<file path="src/rtl/reg_wb_arbiter.sv">
// Write-back arbiter: merges ALU and buffered LSU results onto the register bank write port and
// tracks destinations of outstanding multi-cycle ops. Optional macro WB_FWD_EN adds write-port forwarding flags.
module reg_wb_arbiter #(
    parameter int ADDR_WIDTH = 5,
    parameter int WORD_WIDTH = 32,
    parameter int N_OF_REGS  = 32,
    parameter int FIFO_DEPTH = 2
) (
    input  logic                  clk,
    input  logic                  rst,
    input  logic                  alu_valid_i,
    input  logic [ADDR_WIDTH-1:0] alu_addr_i,
    input  logic [WORD_WIDTH-1:0] alu_data_i,
    input  logic                  lsu_valid_i,
    output logic                  lsu_ready_o,
    input  logic [ADDR_WIDTH-1:0] lsu_addr_i,
    input  logic [WORD_WIDTH-1:0] lsu_data_i,
    input  logic                  issue_i,
    input  logic [ADDR_WIDTH-1:0] issue_addr_i,
    input  logic [ADDR_WIDTH-1:0] rs1_addr_i,
    input  logic [ADDR_WIDTH-1:0] rs2_addr_i,
    output logic                  hazard_o,
`ifdef WB_FWD_EN
    output logic                  fwd1_o,
    output logic                  fwd2_o,
`endif
    output logic [ADDR_WIDTH-1:0] addr_wd_o,
    output logic [WORD_WIDTH-1:0] wd_o,
    output logic                  wen_o
);

    localparam int PTR_W = $clog2(FIFO_DEPTH);
    localparam int CNT_W = PTR_W + 1;
    localparam logic [PTR_W-1:0]      PTR_ONE   = PTR_W'(1);
    localparam logic [CNT_W-1:0]      CNT_ONE   = CNT_W'(1);
    localparam logic [CNT_W-1:0]      CNT_ZERO  = CNT_W'(0);
    localparam logic [CNT_W-1:0]      CNT_FULL  = CNT_W'(FIFO_DEPTH);
    localparam logic [ADDR_WIDTH-1:0] ZERO_ADDR = {ADDR_WIDTH{1'b0}};
    localparam logic [WORD_WIDTH-1:0] ZERO_WORD = {WORD_WIDTH{1'b0}};

    logic [ADDR_WIDTH-1:0] fifo_addr_r [FIFO_DEPTH];
    logic [WORD_WIDTH-1:0] fifo_data_r [FIFO_DEPTH];
    logic [PTR_W-1:0]      wr_ptr_r;
    logic [PTR_W-1:0]      rd_ptr_r;
    logic [CNT_W-1:0]      count_r;
    logic                  full_s;
    logic                  push_s;
    logic                  pop_s;

    logic                  sel_valid_s;
    logic                  sel_lsu_s;
    logic [ADDR_WIDTH-1:0] sel_addr_s;
    logic [WORD_WIDTH-1:0] sel_data_s;

    logic [ADDR_WIDTH-1:0] addr_wd_r;
    logic [WORD_WIDTH-1:0] wd_r;
    logic                  wen_r;
    logic                  wen_lsu_r;

    logic [N_OF_REGS-1:0]  pending_r;
    logic [N_OF_REGS-1:0]  pending_next_s;
    logic                  fwd1_s;
    logic                  fwd2_s;
    logic                  haz1_s;
    logic                  haz2_s;

    // FIFO handshake: ready depends on occupancy only; the ALU blocks the pop
    always_comb begin
        full_s = (count_r == CNT_FULL);
        push_s = lsu_valid_i && !full_s;
        pop_s  = !alu_valid_i && (count_r != CNT_ZERO);
    end

    // Write-port selection with strict ALU priority
    always_comb begin
        sel_valid_s = 1'b0;
        sel_lsu_s   = 1'b0;
        sel_addr_s  = addr_wd_r;
        sel_data_s  = wd_r;
        if (alu_valid_i) begin
            sel_valid_s = 1'b1;
            sel_addr_s  = alu_addr_i;
            sel_data_s  = alu_data_i;
        end else if (pop_s) begin
            sel_valid_s = 1'b1;
            sel_lsu_s   = 1'b1;
            sel_addr_s  = fifo_addr_r[rd_ptr_r];
            sel_data_s  = fifo_data_r[rd_ptr_r];
        end else begin
            sel_valid_s = 1'b0;
        end
    end

    // FIFO storage
    always_ff @(posedge clk or posedge rst) begin
        if (rst) begin
            for (int i = 0; i < FIFO_DEPTH; i++) begin
                fifo_addr_r[i] <= ZERO_ADDR;
                fifo_data_r[i] <= ZERO_WORD;
            end
        end else if (push_s) begin
            fifo_addr_r[wr_ptr_r] <= lsu_addr_i;
            fifo_data_r[wr_ptr_r] <= lsu_data_i;
        end
    end

    // FIFO pointers and occupancy; pointers wrap naturally at the power-of-two depth
    always_ff @(posedge clk or posedge rst) begin
        if (rst) begin
            wr_ptr_r <= {PTR_W{1'b0}};
            rd_ptr_r <= {PTR_W{1'b0}};
            count_r  <= CNT_ZERO;
        end else begin
            if (push_s) wr_ptr_r <= wr_ptr_r + PTR_ONE;
            if (pop_s)  rd_ptr_r <= rd_ptr_r + PTR_ONE;
            case ({push_s, pop_s})
                2'b10:   count_r <= count_r + CNT_ONE;
                2'b01:   count_r <= count_r - CNT_ONE;
                default: count_r <= count_r;
            endcase
        end
    end

    // Registered write port; x0 is consumed but never enabled
    always_ff @(posedge clk or posedge rst) begin
        if (rst) begin
            addr_wd_r <= ZERO_ADDR;
            wd_r      <= ZERO_WORD;
            wen_r     <= 1'b0;
            wen_lsu_r <= 1'b0;
        end else if (sel_valid_s) begin
            addr_wd_r <= sel_addr_s;
            wd_r      <= sel_data_s;
            wen_r     <= (sel_addr_s != ZERO_ADDR);
            wen_lsu_r <= sel_lsu_s && (sel_addr_s != ZERO_ADDR);
        end else begin
            wen_r     <= 1'b0;
            wen_lsu_r <= 1'b0;
        end
    end

    // Scoreboard update: clear on LSU commit, then set on issue so set wins
    always_comb begin
        pending_next_s = pending_r;
        if (wen_r && wen_lsu_r) begin
            pending_next_s[addr_wd_r] = 1'b0;
        end else begin
            pending_next_s = pending_r;
        end
        if (issue_i && (issue_addr_i != ZERO_ADDR)) begin
            pending_next_s[issue_addr_i] = 1'b1;
        end else begin
            pending_next_s[0] = pending_next_s[0];
        end
    end

    // Scoreboard state
    always_ff @(posedge clk or posedge rst) begin
        if (rst) begin
            pending_r <= {N_OF_REGS{1'b0}};
        end else begin
            pending_r <= pending_next_s;
        end
    end

    // Hazard detection; a forwarded source needs no stall
    always_comb begin
        fwd1_s = 1'b0;
        fwd2_s = 1'b0;
`ifdef WB_FWD_EN
        fwd1_s = wen_r && (addr_wd_r == rs1_addr_i) && (rs1_addr_i != ZERO_ADDR);
        fwd2_s = wen_r && (addr_wd_r == rs2_addr_i) && (rs2_addr_i != ZERO_ADDR);
`endif
        if (rs1_addr_i != ZERO_ADDR) begin
            haz1_s = pending_r[rs1_addr_i] && !fwd1_s;
        end else begin
            haz1_s = 1'b0;
        end
        if (rs2_addr_i != ZERO_ADDR) begin
            haz2_s = pending_r[rs2_addr_i] && !fwd2_s;
        end else begin
            haz2_s = 1'b0;
        end
    end

    assign lsu_ready_o = !full_s;
    assign hazard_o    = haz1_s || haz2_s;
    assign addr_wd_o   = addr_wd_r;
    assign wd_o        = wd_r;
    assign wen_o       = wen_r;
`ifdef WB_FWD_EN
    assign fwd1_o      = fwd1_s;
    assign fwd2_o      = fwd2_s;
`endif

endmodule

</file>
<file path="config.mk">
export PLATFORM = asap7
export DESIGN_NAME = reg_wb_arbiter
export DESIGN_NICKNAME = d
export VERILOG_FILES = /design/src/rtl/reg_wb_arbiter.sv
export SDC_FILE = /design/constraint.sdc
export NUM_CORES = 1
export LEC_CHECK = 0
export ABC_CLOCK_PERIOD_IN_PS = 658
export BUFFER_PORTS_ARGS = -buffer_cell BUFx2_ASAP7_75t_R
export CAP_MARGIN = 20
export CORE_UTILIZATION = 49
export CORNER = TC
export CTS_BUF_LIST = BUFx8_ASAP7_75t_R
export CTS_CLUSTER_SIZE = 16
export DETAILED_ROUTE_END_ITERATION = 10
export PLACE_DENSITY = 0.72
export SLEW_MARGIN = 0
export SYNTH_ARGS = -nofsm -noshare
export SYNTH_HDL_FRONTEND = slang
export SYNTH_SLANG_ARGS = --single-unit
</file>
<file path="constraint.sdc">
# times in ps, capacitances in fF
create_clock -name clk -period 658 [get_ports clk]
set_input_delay 98.7 -clock clk [delete_from_list [all_inputs] [get_ports clk]]
set_output_delay 98.7 -clock clk [all_outputs]
set_load 5 [all_outputs]
</file>
==> flow_summary.toml, run 1 <==
[status]
status = "completed"

[power]
internal_power_mw = 0.835
power_leakage_nw = 86.4
vdd_ir_drop_max_mv = 2.63
p_sw_share_pct = 36.8
power_frac_comb_pct = 42.4
power_frac_clock_pct = 15.8
seqPwrFrac_pct = 41.7
p_switching_mw = 0.486
powerDensity_mw_per_mm2 = 9640

[floorplan]
num_rows = 56
dieHeight_um = 17.4
die_area_um2 = 304
start_util_pct = 50.2
ios = 134
die_w_um = 17.4
core_area_um2 = 233

[logic_synthesis]
avgSynthCellArea_um2 = 0.143
syn_inst = 817
yosysWarnings = 1
synth_seq_area_share_pct = 48.3
yosysTopAreaCellShare_pct = 48.3
async_reset_ff_share_pct = 100
ys_seq_elements = 149
yosysTopAreaCell = "DFFASRHQNx1"
synth_area_um2 = 117
synth_ff_type = "DFFASRHQNx1"
yosys-top-cells-area = "DFFASRHQNx1 48%, NAND2x1 10%, OA21x2 6.9%"
yosysMostFrequentCell = "DFFASRHQNx1"
netlist_top_cells_count = "149 x DFFASRHQNx1, 140 x NAND2x1, 83 x INVx1"
yosysUniqueCellTypes = 26

[finish]
fill_cells = 1336
multiInputGateArea_um2 = 52.3
area_growth_pct = 17.3
seq_area_um2 = 56.5
layout.nets = 1166
post-route-cell-area_um2 = 137
n_antenna_cell = 0
postLayoutCoreUtil_pct = 58.9
drive_gt1_share_pct = 33.1

[route]
wl_per_cell_um = 1.92
viasPerCell = 6.81
vias = 8147
ant_nets = 0
drc_errors = 0
drt-pass1-iter-count = 4
drt_wl_total_um = 2300
drt_iter0_drc = 236

[placement]
dpl.hpwl_um = 1660
placed_area_um2 = 133
pre_cts_slack_ps = 185
gp_congestion = 0.562
port_buffers = 133

[worst_setup_path]
reg2reg_depth = 6
cp-startpoint = "rs2_addr_i[0]"
crit_path_start_kind = "input pin"
worst-setup-path-type = "input pin to output pin"
cpPeakStageDelay_ps = 46
critPathSlowestCell = "OA211x2"
cp.arrival_ps = 375
crit_chain = "BUFx2 > INVx1 > OA211x2 > OA21x2 > OA211x2 > OR4x1 > OR4x1 > BUFx2"
r2r_slack_ps = 253
endpoint_kind = "output pin"
r2r_start = "count_r[1]"
r2r_end = "fifo_data_r[57]"
crit_required_ps = 559
cp_max_fo = 19

[grt]
grtUsageTotal_pct = 9.34
grt_pass1_wl_um = 3670
grt_max_degree = 85
grt_pass1_vias = 7492
gr-total-overflow = 0

[min_path]
min_to = "pending_r[0]"
min_path_type = "register to register"
whs_path_depth = 1
min-delay-start = "pending_r[0]"

[clocking]
cts.repair_timing.setup_buffer_count = 0
cts_root_buffer = "BUFx8"
cts.reportedPaths.clkPinSlew_ps = 16
tritoncts = "built"
numCtsBuffers = 17
max-clock-path-buffers = 2
postCtsResizedCells = 0
clk_latency_ps = 62
cts_hold_buf = 0
cts.htree.levels = 4
clock-sinks = 149

[flow_run]
maxCapViolations = 0

[sta]
timing.final.ws_setup_ps = 184
holdWs_ps = 56.3
hold_violations = 0
rsz0062_at_grt = "false"
fin_tns_setup_ps = 0
tightest_slew_ps = 229
skew_ps = 3.99
maxSlewViolCount = 0
setup_viol = 0
fin_crit_ps = 474
max_freq_mhz = 2110
relSlewSlack_pct = 28.3
period_share_pct = 72.1
[cell usage in the layout (no fill, tap or decap), types with 19 or more instances in the layout]
| cell type | synthesis | routed |
|---|---|---|
| DFFASRHQNx1 | 149 | 149 |
| TIEHIx1 | 1 | 149 |
| NAND2x1 | 140 | 140 |
| BUFx2 | 38 | 133 |
| INVx1 | 83 | 84 |
| OA21x2 | 79 | 79 |
| AO21x1 | 73 | 73 |
| AOI21x1 | 66 | 66 |
| OA211x2 | 65 | 65 |
| AND2x2 | 39 | 39 |
| OR3x1 | 22 | 22 |
| AND3x1 | 22 | 22 |
| BUFx8 | 0 | 19 |
[sequential cells by signal (all words and copies together) (netlist names)]
register / cells
wr_ptr_r: 1
addr_wd_o: 5
wen_lsu_r: 1
fifo_addr_r: 10
fifo_data_r: 64
pending_r: 32
count_r: 2
wen_o: 1
rd_ptr_r: 1
wd_o: 32
[worst max-delay path: cells and delay by family]
kind | cells | cell delay [ps]
compound gates | 3 | 100
buf+inv | 3 | 101
simple gates | 2 | 70
[stage by stage]
step                      total power, mW  std cells
after global placement               1.12       1165
final                                1.32       1197
after detailed placement             1.12       1165
after floorplan                      1.04        965
after global routing                 1.37       1197
after CTS                            1.33       1197
[worst max path at each step]
| stage | end | cells past startpoint |
|---|---|---|
| after global placement | hazard_o | 8 |
| after global routing | hazard_o | 8 |
| after floorplan | addr_wd_o[0] | 1 |
| after detailed placement | hazard_o | 8 |
| final | hazard_o | 8 |
| after CTS | hazard_o | 8 |
[power by group through the flow]
stage	logic, mW	clock network, mW	registers (mW)
floorplan	0.493	0	0.546
global placement	0.559	0	0.556
detailed placement	0.561	0	0.558
CTS	0.563	0.211	0.551
global route	0.589	0.219	0.559
finish	0.561	0.209	0.552
[cell type report]
type / count / area share (%)
Clock inverter: 13 / 0.744
Clock buffer: 19 / 2.42
Multi-Input combinational cell: 532 / 38.2
Timing Repair Buffer: 140 / 7.65
Tap cell: 112 / 2.38
Sequential cell: 149 / 41.2
Tie cell: 149 / 4.75
Inverter: 83 / 2.68
[routing by layer]
metal  vias up  GRT usage [%]  routed length, um
M6           0              0                  0
M4          95           3.19                217
M2        4505           21.4                865
M3         427           18.4               1130
M1        3120              -                  -
M5           0           2.97                 92
M7           -              0                  0
[cell families after synthesis]
| family | Yosys count | share of synthesized area, % |
|---|---|---|
| buffers and inverters | 135 | 6.87 |
| AOI/OAI and AO/OA | 290 | 26.3 |
| DFF | 149 | 48.3 |
| xor gates and xnor gates | 2 | 0.274 |
| and+or+nand+nor | 240 | 18.2 |
| other | 1 | 0.0374 |
Power figures use the tool's default switching activity.
==> run 2: changes to the inputs <==
ABC_CLOCK_PERIOD_IN_PS = 400   (was 658)
PLACE_DENSITY = 0.74   (was 0.72)
clock period = 400 ps   (was 658 ps; I/O delays follow)
==> run 2 against run 1 <==
- combinational power is 75% higher
- utilization is 1.3 points higher
- critical path type is now register to output pin
- clock-buffer cell count is 2 lower
- register-to-register slack worse by 190 ps
- non-clock buffer count is 29 higher
- critical endpoint unchanged
- worst setup slack worse by 180 ps
- largest power group unchanged
- worst hold slack worse by 43 ps
- global-route usage is 0.35 points higher
- flip-flop and latch count stayed put
- power is 68% higher
- highest routed layer unchanged
==> flow_summary.toml, run 2 (same netlist as run 1, synthesis figures left out) <==
[status]
status = "completed"

[finish]
top_register = "fifo_data_r"
final_cell_mix = "149 x DFFASRHQNx1, 149 x TIEHIx1, 140 x NAND2x1"
fill_cells = 1304
postLayoutCoreUtil_pct = 60.2
largest_reg_flops = 64
layout.nets = 1195
final_cells = 1225
area_growth_pct = 19.8
drive_gt1_share_pct = 35.0
n_antenna_cell = 0

[sta]
skew_ps = 4.55
rsz0062_at_grt = "true"
max_freq_mhz = 2510
fin_tns_setup_ps = 0
maxSlewViolCount = 0
fin_crit_ps = 399
relSlewSlack_pct = 47.6
tightest_slew_ps = 168
setup_viol = 0
period_share_pct = 99.8
hold_violations = 0

[power]
vdd_ir_drop_max_mv = 4.33
internal_power_mw = 1.40
power_leakage_nw = 90.0
seqPwrFrac_pct = 40.6
powerDensity_mw_per_mm2 = 15900
power_frac_clock_pct = 15.3
p_sw_share_pct = 37.0
totalPowerFinal_mw = 2.22
power_frac_comb_pct = 44.1
p_switching_mw = 0.821

[route]
drt-pass1-iter-count = 4
dr_wl_m4_um = 247
ant_nets = 0
viasPerCell = 6.82
wl_m2_um = 869
wl_per_cell_um = 1.93
drt_wl_total_um = 2370
drc_errors = 0
vias = 8355
wl_m3_um = 1160
drt_iter0_drc = 172

[floorplan]
core_area_um2 = 233
num_rows = 56
die_area_um2 = 304
start_util_pct = 50.2
ios = 134
dieHeight_um = 17.4
die_w_um = 17.4

[worst_setup_path]
crit_chain = "BUFx3 > NAND2x1 > OA211x2 > OR3x1 > AND3x1 > OA211x2 > OR4x1 > BUFx3"
critPathSlowestCell = "DFFASRHQNx1"
cp_max_fo = 3
worst-setup-path-type = "register to output pin"
crit_path_start_kind = "register"
endpoint_kind = "output pin"
cpPeakStageDelay_ps = 71
crit_required_ps = 340
cp.arrival_ps = 339

[clocking]
cts.reportedPaths.clkPinSlew_ps = 17
numCtsBuffers = 17
cts_root_buffer = "BUFx8"
clk_latency_ps = 65
clock-sinks = 149
max-clock-path-buffers = 2
cts_hold_buf = 0
tritoncts = "built"
cts.htree.levels = 4

[grt]
grt_pass1_vias = 7784
grtUsageTotal_pct = 9.69
grt_pass1_wl_um = 3840
gr-total-overflow = 0
grt_max_degree = 71

[placement]
dpl.hpwl_um = 1740
port_buffers = 133
dp.cells = 1176
gp_congestion = 0.566

[flow_run]
maxCapViolations = 0

[min_path]
min_path_type = "input pin to asynchronous set/reset pin"
-- run 2: cell types whose count changed in the layout (fill, tap and decap cells not counted), sizes merged --
cell     change
CKINVDC      +1
BUF         +27
-- run 2: worst max-delay path, delay by kind of cell (launching register included) --
kind                   cells  cell delay (ps)
DFF                        1               71
and+or+nand+nor            4               88
AOI/OAI and AO/OA          2               67
buffers and inverters      2               51
-- run 2: repair_timing --
item,in CTS,in global routing
setup endpoints to repair,1,1
setup buffers,6,12
pin swaps,0,13
resized for setup,1,0
-- run 2: final cells by class --
| cell class | instances | area [um2] | area share, % |
|---|---|---|---|
| sequential | 149 | 56.5 | 40.3 |
| multi-input combinational | 532 | 52.3 | 37.4 |
| timing repair buffer | 169 | 13.3 | 9.48 |
| tie | 149 | 6.52 | 4.65 |
| inverter | 83 | 3.67 | 2.62 |
| tap | 112 | 3.27 | 2.33 |
| clock buffer | 17 | 2.97 | 2.12 |
| clock inverter | 14 | 1.50 | 1.07 |
-- run 2: stage by stage --
stage / setup WS [ps] / cell area (um2) / hold slack [ps]
2_1_floorplan: 69.2 / 123 / 53.6
3_3_place_gp: 25.6 / 134 / 56.2
3_5_place_dp: 24.4 / 134 / 56.3
4_1_cts: 0.0447 / 139 / 15.1
5_1_grt: -7.72 / 140 / 12.0
6_report: 0.818 / 140 / 13.0
-- run 2: worst paths after layout --
kind                                start         endpoint  slack, ps  cells after the start
max                          pending_r[7]         hazard_o        0.8                      8
min reg2reg                  pending_r[0]     pending_r[0]         57                      1
min in group clk           lsu_data_i[13]  fifo_data_r[13]         17                      2
max in group asynchronous             rst  fifo_data_r[42]        272                      3
min                                   rst    pending_r[31]         13                      2
max reg2reg                    count_r[1]  fifo_data_r[25]         66                      7
-- run 2: power by group through the flow --
stage	Sequential (mW)	Clock, mW	Combinational [mW]
after floorplan	0.896	0	0.811
after global placement	0.917	0	0.929
after detailed placement	0.920	0	0.934
after CTS	0.906	0.342	0.955
after global routing	0.914	0.357	1.03
final	0.902	0.340	0.980
-- run 2: layer usage --
metal	up-vias	share of wire [%]	global-route usage [%]
M6	0	0	0
M3	500	49	18.9
M5	0	3.9	3.06
M2	4591	37	22.9
M1	3177	-	-
M7	-	0	0
M4	87	10	2.93
==> run 3: changes to the inputs <==
ABC_AREA = 1   (was default)
CTS_CLUSTER_DIAMETER = 8   (was default)
==> run 3 against run 2 <==
- critical path depth up 2
- die area up 4.5%
- via count up 0.78%
- maximum frequency up 16%
- cell count up 1.5%
- combinational power up 11%
- power up 7.2%
- utilization down 2.0 points
==> flow_summary.toml, run 3 <==
[status]
status = "completed"

[power]
power_leakage_nw = 89.1
totalPowerFinal_mw = 2.38
vdd_ir_drop_max_mv = 4.47
powerDensity_mw_per_mm2 = 16600

[route]
vias = 8420
drt_iter0_drc = 145
wl_per_cell_um = 1.93
viasPerCell = 6.77
drt_wl_total_um = 2400
drc_errors = 0
drt-pass1-iter-count = 4
ant_nets = 0

[floorplan]
num_rows = 58
start_util_pct = 49.7
ios = 134
dieHeight_um = 17.8
core_area_um2 = 247
die_w_um = 17.8
die_area_um2 = 318

[logic_synthesis]
yosys-top-cells-area = "DFFASRHQNx1 46%, AO21x1 8.0%, NOR2x1 7.6%"
synth_comb_area_leader = "compound AO/OA/AOI/OAI gates"
ys_seq_elements = 149
yosysWarnings = 1
synth_simple_gate_area_share_pct = 21.2
yosysTopAreaCellShare_pct = 46.0
yosysTopAreaCell = "DFFASRHQNx1"
syn_inst = 847
avgSynthCellArea_um2 = 0.145
netlist_top_cells_count = "149 x DFFASRHQNx1, 112 x AO21x1, 107 x NOR2x1"
synthXorXnorAreaFrac_pct = 0.522
synth_seq_area_share_pct = 46.0
synth_compound_area_share_pct = 24.8
synth_area_um2 = 123
async_reset_ff_share_pct = 100
synth_ff_type = "DFFASRHQNx1"
yosysUniqueCellTypes = 27
synth_fa_ha_area_share_pct = 0
yosysMostFrequentCell = "DFFASRHQNx1"

[finish]
post-route-cell-area_um2 = 144
fill_cells = 1343
final_cell_mix = "149 x DFFASRHQNx1, 149 x TIEHIx1, 133 x BUFx2"
area_growth_pct = 17.0
postLayoutCoreUtil_pct = 58.2
n_antenna_cell = 0
largest_reg_flops = 64
drive_gt1_share_pct = 24.3
top_register = "fifo_data_r"
layout.nets = 1208

[placement]
port_buffers = 133
pre_cts_slack_ps = 55.1
gp_congestion = 0.563
dpl.hpwl_um = 1770
placed_area_um2 = 139

[grt]
grt_max_degree = 75
gr-total-overflow = 0
grt_pass1_wl_um = 3930
grt_pass1_vias = 8093
grtUsageTotal_pct = 9.30

[clocking]
cts_hold_buf = 0
max-clock-path-buffers = 2
numCtsBuffers = 17
tritoncts = "built"
clock-sinks = 149
cts_root_buffer = "BUFx8"
clk_latency_ps = 63
postCtsResizedCells = 0
cts.repair_timing.setup_buffer_count = 0
cts.reportedPaths.clkPinSlew_ps = 20
cts.htree.levels = 4

[sta]
timing.final.ws_setup_ps = 54.5
hold_violations = 0
fin_crit_ps = 346
rsz0062_at_grt = "false"
skew_ps = 4.05
period_share_pct = 86.4
fin_tns_setup_ps = 0
tightest_slew_ps = 205
setup_viol = 0
relSlewSlack_pct = 35.9
maxSlewViolCount = 0
max_freq_mhz = 2890

[worst_setup_path]
worst-setup-path-type = "input pin to output pin"
crit_path_start_kind = "input pin"
endpoint_kind = "output pin"
cp_max_fo = 13
cp.arrival_ps = 286
crit_required_ps = 340

[flow_run]
maxCapViolations = 0

[min_path]
min_path_type = "input pin to asynchronous set/reset pin"
-- run 3: cell types whose count changed after synthesis, sizes merged, moves of 5 or more --
cell	change
AND2	+29
AND3	-6
AO21	+39
AO221	-5
AOI21	+14
AOI22	+31
INV	-11
NAND2	-102
NOR2	+103
OA21	-75
OA211	-65
OAI21	+54
OR3	+30
-- run 3: final cells by class --
cell class	count	area, um2	share of cell area [%]
timing repair buffer	152	11.9	8.27
clock buffer	19	3.32	2.31
tie	149	6.52	4.54
tap	116	3.38	2.35
sequential	149	56.5	39.3
multi-input combinational	573	57.1	39.8
clock inverter	13	1.62	1.13
inverter	72	3.31	2.30
-- run 3: power by group --
| group | total (mW) | internal (mW) | switching (mW) |
|---|---|---|---|
| logic | 1.09 | 0.496 | 0.589 |
| registers | 0.937 | 0.755 | 0.183 |
| clock network | 0.358 | 0.178 | 0.180 |
| total | 2.38 | 1.43 | 0.952 |
-- run 3: stage by stage --
step	instances	hold WS, ps
4_1_cts	1243	14.6
6_report	1243	8.54
3_5_place_dp	1211	56.8
5_1_grt	1243	11.7
2_1_floorplan	995	53.6
3_3_place_gp	1211	55.0
-- run 3: layer usage --
metal	wire, um	vias to the layer above	GRT usage [%]
M1	-	3195	-
M5	79	0	2.54
M2	910	4663	21.7
M4	212	90	2.79
M7	0	-	0
M6	0	0	0
M3	1200	472	18.7
-- run 3: cell families after synthesis --
kind of cell / Yosys count
flops: 149
buf+inv: 124
xor+xnor: 4
compound gates: 282
other cells: 1
simple gates: 287
-- run 3: worst paths after layout --
path / endpoint / depth (start not counted) / start / slack, ps
max in group asynchronous: count_r[0] / 3 / rst / 272
setup / recovery: hazard_o / 10 / rs1_addr_i[1] / 54
min in group clk: fifo_data_r[55] / 2 / lsu_data_i[23] / 16
hold / removal: fifo_data_r[4] / 2 / rst / 9
hold reg to reg: pending_r[0] / 1 / pending_r[0] / 56
setup reg to reg: fifo_data_r[32] / 5 / count_r[0] / 85
-- run 3: worst max-delay path, cell delays in order --
cell	delay (ps)
BUFx2	41
INVx1	46
AOI21x1	26
OAI21x1	15
AOI21x1	15
NOR2x1	14
AOI21x1	14
NOR2x1	12
NAND2x1	11
BUFx2	28
